### config.mk
export PLATFORM = ihp-sg13g2
export DESIGN_NAME = shift_result_fifo
export DESIGN_NICKNAME = d
export VERILOG_FILES = /design/src/rtl/shift_result_fifo.sv
export SDC_FILE = /design/constraint.sdc
export NUM_CORES = 1
export LEC_CHECK = 0
export BUFFER_PORTS_ARGS = -buffer_cell sg13g2_buf_2
export CAP_MARGIN = 0
export CORE_MARGIN = 17
export CORE_UTILIZATION = 40
export CTS_CLUSTER_DIAMETER = 50
export CTS_CLUSTER_SIZE = 5
export DETAILED_ROUTE_END_ITERATION = 10
export SLEW_MARGIN = 10
export SYNTH_ARGS = -nofsm -noshare
export SYNTH_HDL_FRONTEND = slang
export SYNTH_SLANG_ARGS = --single-unit
export TNS_END_PERCENT = 30
### constraint.sdc
create_clock -name clk -period 2.6 [get_ports clk]
set_clock_uncertainty 0.2 [all_clocks]
set_input_delay 0.13 -clock clk [delete_from_list [all_inputs] [get_ports clk]]
set_output_delay 0.13 -clock clk [all_outputs]
set_load 0.02 [all_outputs]
### src/rtl/shift_result_fifo.sv
// Result FIFO behind the sign-magnitude shifter: canonicalises each result, buffers it
// with first-word fall-through, and keeps saturating ERR/ovf counters and a sticky drop flag.
module shift_result_fifo #(
   parameter int N     = 8,
   parameter int DEPTH = 4,
   parameter int CW    = 8
) (
   input  logic                       clk,
   input  logic                       rst_n,
   input  logic                       i_valid,
   output logic                       o_ready,
   input  logic [N-1:0]               i_data,
   input  logic                       i_err,
   input  logic                       i_ovf,
   output logic                       o_valid,
   input  logic                       i_ready,
   output logic [N-1:0]               o_data,
   output logic                       o_err,
   output logic                       o_ovf,
   output logic [$clog2(DEPTH+1)-1:0] o_count,
   output logic                       o_full,
   output logic                       o_empty,
   output logic [CW-1:0]              o_err_cnt,
   output logic [CW-1:0]              o_ovf_cnt,
   output logic                       o_drop,
   input  logic                       i_clr
);
   localparam int AW   = $clog2(DEPTH);
   localparam int CNTW = $clog2(DEPTH+1);
   localparam logic [N-1:0] NEG_ZERO = {1'b1, {(N-1){1'b0}}};

   typedef struct packed {
      logic [N-1:0] data;
      logic         err;
      logic         ovf;
   } entry_t;

   entry_t          mem [DEPTH];
   entry_t          wr_entry;
   entry_t          head;
   logic [AW-1:0]   wr_ptr, rd_ptr;
   logic [CNTW-1:0] count;
   logic            push, pop, err_inc, ovf_inc;

   // Status is a pure function of the registered count, so no input reaches an output.
   assign o_count = count;
   assign o_full  = (count == CNTW'(DEPTH));
   assign o_empty = (count == '0);
   assign o_ready = !o_full;
   assign o_valid = !o_empty;

   assign push    = i_valid && !o_full;
   assign pop     = o_valid && i_ready;
   assign err_inc = push && i_err;
   assign ovf_inc = push && !i_err && i_ovf;

   always_comb begin
      wr_entry      = '0;
      wr_entry.err  = i_err;
      if (!i_err) begin
         wr_entry.ovf  = i_ovf;
         wr_entry.data = (i_data == NEG_ZERO) ? '0 : i_data;
      end
   end

   // Storage is deliberately left unreset; head outputs are masked while empty.
   always_ff @(posedge clk) begin
      if (push) mem[wr_ptr] <= wr_entry;
   end

   assign head    = mem[rd_ptr];
   assign o_data  = o_empty ? '0 : head.data;
   assign o_err   = o_empty ? 1'b0 : head.err;
   assign o_ovf   = o_empty ? 1'b0 : head.ovf;

   always_ff @(posedge clk or negedge rst_n) begin
      if (!rst_n) begin
         wr_ptr <= '0;
         rd_ptr <= '0;
         count  <= '0;
      end else begin
         if (push) wr_ptr <= wr_ptr + AW'(1);
         if (pop)  rd_ptr <= rd_ptr + AW'(1);
         case ({push, pop})
            2'b10:   count <= count + CNTW'(1);
            2'b01:   count <= count - CNTW'(1);
            default: count <= count;
         endcase
      end
   end

   // i_clr takes priority over any same-cycle increment or drop.
   always_ff @(posedge clk or negedge rst_n) begin
      if (!rst_n) begin
         o_err_cnt <= '0;
         o_ovf_cnt <= '0;
         o_drop    <= 1'b0;
      end else if (i_clr) begin
         o_err_cnt <= '0;
         o_ovf_cnt <= '0;
         o_drop    <= 1'b0;
      end else begin
         if (err_inc && (o_err_cnt != '1)) o_err_cnt <= o_err_cnt + CW'(1);
         if (ovf_inc && (o_ovf_cnt != '1)) o_ovf_cnt <= o_ovf_cnt + CW'(1);
         if (i_valid && o_full)            o_drop    <= 1'b1;
      end
   end
endmodule

==> results of run 1 <==
-- cells in the final DEF, fill, tap and decap left out, types with 12 or more instances in the layout --
cell,count
buf_8,16
dlygate4sd3_1,15
nand2b_1,12
o21ai_1,30
nor2_1,12
a21oi_1,12
nor2b_1,22
buf_1,20
nand2_1,30
dfrbpq_1,64
buf_2,48
mux2_1,20
tiehi,40
-- repair_timing --
item | 4_1_cts | 5_1_grt
setup buffers | 0 | 0
hold endpoints to repair | 62 | 0
hold buffers | 15 | 0
gates resized for setup | 0 | 0
-- metal layers --
layer | GRT usage [%] | vias to the layer above
Metal2 | 15.2 | 1032
Metal3 | 10.2 | 22
Metal5 | 0 | -
Metal4 | 0 | 0
Metal1 | - | 1284
-- through the flow --
step                      setup slack, ns  hold slack (ns)  util, %  area (sq um)
after floorplan                      1.31           0.0270        -          6040
after global placement               1.03           0.0721     45.9          6420
after detailed placement            0.991           0.0732     45.9          6420
after CTS                           0.695           0.0828     50.4          7060
after global routing                0.609           0.0977     50.4          7060
final                               0.735           0.0830     50.4          7060
-- final timing paths --
check                           slack [ns]  depth (start not counted)      endpoint  startpoint
min in group asynchronous             0.16                          2  o_ovf_cnt[2]       rst_n
worst min-delay path                  0.08                          2        o_drop      o_drop
worst max-delay path                  0.74                          4     o_data[6]   rd_ptr[0]
worst max register to register        0.97                          6  o_ovf_cnt[7]  o_count[2]
max in group asynchronous             1.50                          4    o_count[2]       rst_n
worst min register to register        0.08                          2        o_drop      o_drop
-- state kept, by name (all words and copies together) (netlist names) --
name	count
rd_ptr	2
o_count	3
o_err_cnt	8
o_ovf_cnt	8
mem	40
wr_ptr	2
o_drop	1
-- layout make-up --
cell class	count	area [sq um]	share of cell area, %
clock buffers	17	392	5.55
tie cells	40	290	4.11
multi-input cells	202	2370	33.6
flip-flops and latches	64	3140	44.4
repair buffers	83	826	11.7
inverters	8	43.5	0.617
-- logic make-up (layout without fill, tap and decap cells) --
family	Yosys count	after routing	synth area share (%)
and+or+nand+nor	118	118	18.5
muxes	32	32	13.6
AOI/OAI and AO/OA	44	44	7.12
DFF	64	64	54.4
xor gates and xnor gates	8	8	2.02
other	1	40	0.126
buffers and inverters	26	108	4.25
-- report_power, final --
| part | internal, W | switching [W] | total (W) |
|---|---|---|---|
| Combinational | 0.000520 | 0.000444 | 0.000964 |
| Sequential | 0.00179 | 0.000133 | 0.00192 |
| Clock | 0.000463 | 0.000270 | 0.000733 |
| Total | 0.00277 | 0.000846 | 0.00362 |
-- synthesized netlist by cell type (all sizes together) --
cell type and number:
nand3 9, xnor2 4, a21oi 14, nand3b 2, nor3 10, nand2b 12, buf 18, or2 1
nor2 13, o21ai 30, mux2 22, inv 8, nor2b 23, and2 5, and4 4, mux4 10
nor4 2, tiehi 1, nand4 6, xor2 4, dfrbpq 64, nand2 31
-- critical path, stage by stage, from the launching register on --
cell and delay [ns]:
dfrbpq_1 0.26, buf_1 0.40, mux4_1 0.33, nor2b_1 0.08
buf_2 0.12
==> impl_metrics.csv, run 1 <==
group,metric,value,unit
synth,synth-seq-cells,64,
drt,vias,2338,
synth,yosysWarnings,1,
clocking,cts-buffers-inserted,17,
synth,synth_cell_type_count,32,
status,status,"finished with violations",
global_route,grt_max_degree,17,
global_route,grt_pass1_wl,16300,microns
final_layout,fillers,796,
synth,yosys.area.top_type,"dfrbpq_1",
clocking,cts_sinks,64,
pwr,power.total,0.00362,W
floorplanning,rows,31,
synth,syn_avg_cell_area,19.7,sq um
placed_design,io_buffer_count,48,
drt,first_pass_iters,4,
clocking,cts_tree,"done",
final_layout,final_cells,414,
global_route,grt_usage,6.20,%
drt,route.detailed.drc,0,
global_route,antenna_found_initial,0,
drt,highest_layer,"Metal4",
final_layout,antennaDiodeCount,0,
drt,wirelength,10200,microns
clocking,cts_max_level,4,
timing,rsz0062_at_grt,"no",
timing,worstMarginPinSlew,0.461,ns
timing,hold_viol,0,
run,maxCapViolCount,0,
clocking,cts-root-buf,"buf_4",
min_path,hold_class,"flip-flop to flip-flop",
drt,via_per_inst,5.65,
synth,syn_area,0.00576,sq mm
clocking,cts_buffer_depth,2,
synth,synthTopCellsByArea,"dfrbpq_1 54%, mux4_1 6.6%, mux2_1 6.3%",
timing,fin_crit,1.86,ns
floorplanning,die_area,0.0237,sq mm
synth,synth_top_area_share,54.4,%
synth,synthCells,293,
status,violations,"fanout limit",
final_layout,nets,431,
placed_design,hpwl,7660,microns
drt,ant_nets,0,
timing,maxSlewViolCount,0,
global_route,grt_pass1_vias,2521,
timing,fmax,0.536,GHz
final_layout,area_delta_synth_final,22.6,%
pwr,powerDensity,513,mW/mm^2
timing,setup_viol,0,
critical_path,critPathKind,"flip-flop to primary output",
drt,routedLengthmetal2,5610,microns
drt,wl_metal3,4460,microns
pwr,irDropWorstVdd,0.00772,V
timing,max_slew_margin,81.6,%
placed_design,placed_cells,382,
clocking,clk_pin_slew,0.03,ns
placed_design,gp_congestion,0.467,
floorplanning,ios,49,
global_route,grt_overflow,0,
timing,period_share,71.7,%
pwr,leakagePower,477,nW
floorplanning,nWellTaps,0,
critical_path,critPathMaxFanout,8,
floorplanning,die_h,154,microns
floorplanning,start_util,41.1,%
critical_path,endpoint_kind,"primary output",
critical_path,cp.required,2.27,ns
timing,setup-tns-final,0,ns
floorplanning,dieWidth,154,microns
synth,ys_seq_area_share,54.4,%
clocking,clock_latency,0.33,ns
critical_path,critPathArrivalTime,1.53,ns
drt,metal4RoutedLength,97,microns
critical_path,cp-start-kind,"flip-flop",
timing,drv_fanout,1,
final_layout,drive_gt1_share,17.9,%
drt,post_drt_wl_per_cell,24.6,microns
drt,drtIter0Drc,101,
floorplanning,core_area,0.0140,sq mm
Power figures use the tool's default switching activity.
==> run 2: changes to the inputs <==
==> constraint.sdc (replaced) <==
create_clock -name clk -period 1.9 [get_ports clk]
set_clock_uncertainty 0.2 [all_clocks]
set_input_delay 0.095 -clock clk [delete_from_list [all_inputs] [get_ports clk]]
set_output_delay 0.095 -clock clk [all_outputs]
set_load 0.02 [all_outputs]
==> run 2 against run 1 <==
Net effect:
- the flow still finishes with violations (fanout limit)
- final cell count rose by 1.2%
- core utilization increased by 0.45 points
- sequential share of layout area down 0.40 points
- critical path depth unchanged
- combinational power increased by 36%
- non-clock buffer count rose by 5
- critical path type unchanged
- critical endpoint is now o_data[0]
- largest power group unchanged
==> impl_metrics.csv, run 2 (synthesis results as in run 1) <==
group,metric,value,unit
global_route,grt_pass1_wl,16500,microns
run,maxCapViolCount,0,
critical_path,cp-start-kind,"flip-flop",
pwr,powerDensity,698,mW/mm^2
final_layout,area_delta_synth_final,23.7,%
floorplanning,ios,49,
timing,period_share,89.9,%
timing,holdWs,0.0833,ns
clocking,clk_pin_slew,0.03,ns
critical_path,critPathArrivalTime,1.41,ns
pwr,p_clk_share,20.2,%
final_layout,post-route-util,50.9,%
global_route,grt_overflow,0,
status,violations,"fanout limit",
placed_design,io_buffer_count,48,
timing,rsz0062_at_grt,"no",
timing,setup_viol,0,
clocking,cts_hold_buf,17,
timing,fmax,0.586,GHz
floorplanning,rows,31,
floorplanning,die_h,154,microns
drt,drtIter0Drc,159,
final_layout,final_common_cell,"dfrbpq_1",
clocking,clock_latency,0.33,ns
clocking,cts-buffers-inserted,17,
drt,post_drt_wl_per_cell,24.4,microns
placed_design,gp_congestion,0.464,
pwr,p_sw_share,23.5,%
critical_path,critPathKind,"flip-flop to primary output",
drt,vias,2365,
timing,worstMarginPinSlew,0.409,ns
final_layout,nets,436,
critical_path,crit_path_frequent_cell,"buf_2",
timing,hold_viol,0,
timing,fin_crit,1.71,ns
critical_path,cp.required,1.60,ns
drt,first_pass_iters,4,
drt,wl_metal3,4450,microns
critical_path,slowest_stage,"dfrbpq_1",
final_layout,largest-register,"mem",
floorplanning,dieWidth,154,microns
drt,routedLengthmetal2,5660,microns
placed_design,hpwl,7660,microns
drt,via_per_inst,5.64,
clocking,cts_sinks,64,
pwr,seqPwrFrac,53.5,%
final_layout,largest_reg_flops,40,
pwr,combPwrFrac,26.3,%
critical_path,endpoint_kind,"primary output",
floorplanning,die_area,0.0237,sq mm
min_path,hold_class,"flip-flop to flip-flop",
critical_path,critPathMaxFanout,8,
clocking,cts_resized,0,
timing,drv_fanout,1,
floorplanning,core_area,0.0140,sq mm
drt,ant_nets,0,
pwr,p_sw,0.00117,W
final_layout,antennaDiodeCount,0,
pwr,p_int,0.00380,W
final_layout,largestRegisters,"mem x40, o_err_cnt x8, o_ovf_cnt x8",
pwr,irDropWorstVdd,0.00633,V
final_layout,mostFrequentLayoutCells,"64 x dfrbpq_1, 49 x buf_2, 40 x tiehi",
drt,route.detailed.drc,0,
clocking,cts_max_level,4,
clocking,cts_tree,"done",
global_route,grt_usage,6.21,%
timing,maxSlewViolCount,0,
critical_path,slowest_delay,0.39,ns
global_route,grt_pass1_vias,2572,
pwr,leakagePower,472,nW
global_route,grt_max_degree,17,
timing,setup-tns-final,0,ns
pwr,power.total,0.00497,W
clocking,cts-root-buf,"buf_4",
clocking,cts_buffer_depth,2,
floorplanning,nWellTaps,0,
drt,wirelength,10200,microns
critical_path,crit_buf_inv,2,
critical_path,critical_path.top_delay_family,"flip-flops",
drt,metal4RoutedLength,103,microns
clocking,postCtsSetupRepairBufs,0,
critical_path,worstPathCellList,"buf_2 > mux4_1 > nor2b_1 > buf_2",
final_layout,drive_gt1_share,18.1,%
global_route,antenna_found_initial,0,
floorplanning,start_util,41.1,%
timing,max_slew_margin,83.7,%
status,status,"finished with violations",
-- run 2: changes by cell type in the layout (fill, tap and decap cells not counted) --
cell	previous run	this run
buf_2	48	49
buf_1	20	21
dlygate4sd3_1	15	17
buf_4	1	2
-- run 2: worst paths after layout --
| path | start | end | slack (ns) | depth (start not counted) |
|---|---|---|---|---|
| worst min register to register | mem[3][8] | mem[3][8] | 0.08 | 2 |
| worst max register to register | o_count[0] | o_ovf_cnt[7] | 0.35 | 6 |
| worst max-delay path | rd_ptr[0] | o_data[0] | 0.19 | 4 |
| min in group asynchronous | rst_n | o_err_cnt[6] | 0.14 | 2 |
| worst min-delay path | mem[3][8] | mem[3][8] | 0.08 | 2 |
| max in group asynchronous | rst_n | o_err_cnt[2] | 1.07 | 3 |
-- run 2: per-stage QoR --
| step | instances | area, sq um | setup WS [ns] |
|---|---|---|---|
| finish | 419 | 7120 | 0.193 |
| global route | 419 | 7120 | 0.0743 |
| CTS | 419 | 7120 | 0.158 |
| detailed placement | 385 | 6450 | 0.437 |
| global placement | 385 | 6450 | 0.482 |
| floorplan | 332 | 6040 | 0.609 |
-- run 2: tightest hold or removal path, stage by stage, from the launching register on --
cell and delay (ns):
dfrbpq_1 0.18, nand2_1 0.04, o21ai_1 0.04
-- run 2: layer usage --
layer,global-route usage (%),up-vias,part of all wire (%)
Metal2,15.6,1054,55
Metal4,0,0,1.0
Metal3,9.92,24,44
Metal5,0,-,0
Metal1,-,1287,-
-- run 2: cell type report --
cell class | count | area, sq um
tie cells | 40 | 290
multi-input cells | 202 | 2370
clock buffers | 17 | 392
fillers | 792 | 6880
flip-flops and latches | 64 | 3140
repair buffers | 88 | 889
inverters | 8 | 43.5
-- run 2: power groups by stage --
stage	clock network (W)	logic, W	registers (W)
2_1_floorplan	0	0.00104	0.00259
3_3_place_gp	0	0.00129	0.00267
3_5_place_dp	0	0.00131	0.00268
4_1_cts	0.00102	0.00133	0.00267
5_1_grt	0.00108	0.00144	0.00270
6_report	0.00100	0.00131	0.00266
==> run 3: changes to the inputs <==
--- a/config.mk
+++ b/config.mk
@@ -5,14 +5,16 @@
 export SDC_FILE = /design/constraint.sdc
 export NUM_CORES = 1
 export LEC_CHECK = 0
+export ABC_AREA = 1
 export BUFFER_PORTS_ARGS = -buffer_cell sg13g2_buf_2
 export CAP_MARGIN = 0
 export CORE_MARGIN = 17
 export CORE_UTILIZATION = 40
+export CTS_BUF_LIST = sg13g2_buf_4 sg13g2_buf_8
 export CTS_CLUSTER_DIAMETER = 50
 export CTS_CLUSTER_SIZE = 5
 export DETAILED_ROUTE_END_ITERATION = 10
-export SLEW_MARGIN = 10
+export SLEW_MARGIN = 25
 export SYNTH_ARGS = -nofsm -noshare
 export SYNTH_HDL_FRONTEND = slang
 export SYNTH_SLANG_ARGS = --single-unit
==> run 3 against run 2 <==
Net effect:
- the flow still finishes with violations (fanout limit)
- synthesized cell count increased by 23%
- worst setup slack improved by 0.058 ns
- critical path depth increased by 5
- final cell count increased by 16%
- die area increased by 0.54%
- register-to-register slack got worse by 0.099 ns
- critical path type is now flip-flop to flip-flop
- largest cell class unchanged
==> impl_metrics.csv, run 3 <==
group,metric,value,unit
synth,synthMostInstantiatedCell,"dfrbpq_1",
drt,vias,2661,
floorplanning,nWellTaps,0,
final_layout,drive_gt1_share,16.2,%
critical_path,endpoint_kind,"flip-flop",
clocking,cts_tree,"done",
global_route,grt_max_degree,17,
critical_path,slowest_stage,"dlygate4sd3_1",
run,maxCapViolCount,0,
floorplanning,die_h,154,microns
clocking,cts_sinks,64,
synth,yosysWarnings,1,
timing,hold_viol,0,
drt,route.detailed.drc,0,
drt,wl_metal3,4690,microns
final_layout,nets,504,
min_path,worstHoldEndpoint,"o_drop",
floorplanning,ios,49,
timing,setup_viol,0,
final_layout,largestRegisters,"mem x40, o_err_cnt x8, o_ovf_cnt x8",
global_route,grt_pass1_wl,17300,microns
drt,ant_nets,0,
global_route,antenna_found_initial,0,
timing,rsz0062_at_grt,"no",
placed_design,dp_slack,0.387,ns
synth,syn_avg_cell_area,16.1,sq um
pwr,irDropWorstVdd,0.00873,V
drt,metal4RoutedLength,220,microns
clocking,cts-root-buf,"buf_4",
timing,setup-tns-final,0,ns
drt,post_drt_wl_per_cell,21.8,microns
timing,worstMarginPinSlew,0.319,ns
critical_path,slowest_delay,0.37,ns
placed_design,hpwl,8100,microns
final_layout,area_delta_synth_final,23.9,%
floorplanning,rows,31,
clocking,cts-buffers-inserted,17,
synth,synth_cell_type_count,26,
timing,holdWs,0.0836,ns
synth,yosys.area.top_type,"dfrbpq_1",
critical_path,r2r_slack,0.25,ns
timing,fmax,0.606,GHz
synth,synth_top_area_share,54.1,%
critical_path,critPathMaxFanout,8,
critical_path,r2r-start,"o_count[0]",
final_layout,antennaDiodeCount,0,
timing,fin_ws,0.251,ns
floorplanning,dieWidth,154,microns
timing,fin_crit,1.65,ns
status,status,"finished with violations",
final_layout,largest_reg_flops,40,
critical_path,reg2reg_to,"o_err_cnt[7]",
synth,ys_top_cells_by_count,"64 x dfrbpq_1, 48 x nand2_1, 45 x a21oi_1",
drt,first_pass_iters,4,
critical_path,reg2reg_depth,9,
critical_path,crit_buf_inv,3,
final_layout,largest-register,"mem",
clocking,clk_pin_slew,0.03,ns
timing,max_slew_margin,87.3,%
clocking,clock_latency,0.33,ns
min_path,min_from,"o_drop",
global_route,grt_overflow,0,
status,violations,"fanout limit",
timing,maxSlewViolCount,0,
floorplanning,core_area,0.0141,sq mm
drt,drtIter0Drc,111,
floorplanning,start_util,41.3,%
pwr,powerDensity,696,mW/mm^2
clocking,cts_max_level,4,
critical_path,critPathArrivalTime,1.66,ns
drt,wirelength,10600,microns
drt,routedLengthmetal2,5690,microns
critical_path,critPathKind,"flip-flop to flip-flop",
synth,synthCells,361,
critical_path,worstPathCellList,"nor2_2 > nand2_1 > nand2_2 > inv_1 > nand2_1 > nor3_1 > inv_1 > a21oi_1 > dlygate4sd3_1",
synth,synth_ff_type,"dfrbpq_1",
synth,syn_area,0.00580,sq mm
pwr,leakagePower,468,nW
min_path,hold_class,"flip-flop to flip-flop",
timing,drv_fanout,1,
global_route,grt_pass1_vias,2826,
critical_path,cp.required,1.91,ns
min_path,hold_depth,2,
clocking,cts_buffer_depth,2,
global_route,grt_usage,6.35,%
timing,period_share,86.8,%
final_layout,mostFrequentLayoutCells,"64 x dfrbpq_1, 51 x buf_2, 48 x nand2_1",
final_layout,fillers,816,
final_layout,final_common_cell,"dfrbpq_1",
floorplanning,die_area,0.0238,sq mm
placed_design,io_buffer_count,48,
placed_design,gp_congestion,0.484,
critical_path,critical_path.top_delay_family,"simple AND/OR/NAND/NOR gates",
critical_path,cp-start-kind,"flip-flop",
synth,synth-seq-cells,64,
synth,synthTopCellsByArea,"dfrbpq_1 54%, a21oi_1 7.0%, nand2_1 6.0%",
final_layout,post-route-util,51.1,%
drt,via_per_inst,5.46,
synth,ys_seq_area_share,54.1,%
-- run 3: cell types whose count changed after synthesis, moves of 8 or more --
cell / delta
inv_1: +33
nand3_1: +9
a21oi_1: +33
nor2_1: +10
nor2b_1: -12
nand2b_1: -8
mux4_1: -10
nand2_1: +18
-- run 3: timing repair --
action                                 CTS  global route
setup buffers                            0             0
hold buffers                            15             0
resized for setup                        0             0
endpoints found under the hold margin   72             0
-- run 3: worst max-delay path by stage --
stage	cells past startpoint	start	slack, ns	end
after floorplan	6	o_count[0]	0.44	mem[0][9]
after global placement	6	o_count[0]	0.44	mem[0][7]
after detailed placement	6	o_count[0]	0.39	mem[0][8]
after CTS	6	rd_ptr[0]	0.23	o_data[0]
after global routing	6	rd_ptr[0]	0.09	o_data[6]
final	9	o_count[0]	0.25	o_err_cnt[7]
-- run 3: power by group --
group	switching [W]	total (W)	internal, W
Combinational	0.000826	0.00140	0.000578
Clock	0.000363	0.000996	0.000633
Sequential	0.000149	0.00260	0.00245
-- run 3: metal layers --
metal   global-route usage [%]  vias up  share of wire, %
Metal5                       0        -                 0
Metal4                       0        0               2.1
Metal3                    10.4       42                44
Metal2                    15.6     1161                54
Metal1                       -     1458                 -
-- run 3: tightest hold or removal path, stage by stage, from the launching register on --
cell	delay, ns
dfrbpq_1	0.17
a21oi_1	0.05
nor2_1	0.03
-- run 3: cells by family (layout without fill, tap and decap cells) --
group / count (synthesis) / in the layout / synth area share [%]
compound gates: 80 / 80 / 12.5
mux: 18 / 18 / 5.63
xor+xnor: 8 / 8 / 2.00
buf+inv: 58 / 145 / 6.44
other cells: 1 / 40 / 0.125
flops: 64 / 64 / 54.1
simple gates: 132 / 132 / 19.2
-- run 3: area by class of cell --
class                      instances  area, sq um  area share (%)
inverter                          42          230            3.21
clock buffer                      17          392            5.45
multi-input combinational        238         2280            31.8
tie                               40          290            4.04
sequential                        64         3140            43.6
timing repair buffer              86          853            11.9
-- run 3: through the flow --
step / total power, W / area [sq um] / cells
finish: 0.00500 / 7190 / 487
global route: 0.00529 / 7190 / 487
global placement: 0.00398 / 6550 / 455
detailed placement: 0.00402 / 6550 / 455
floorplan: 0.00354 / 6080 / 400
CTS: 0.00505 / 7190 / 487
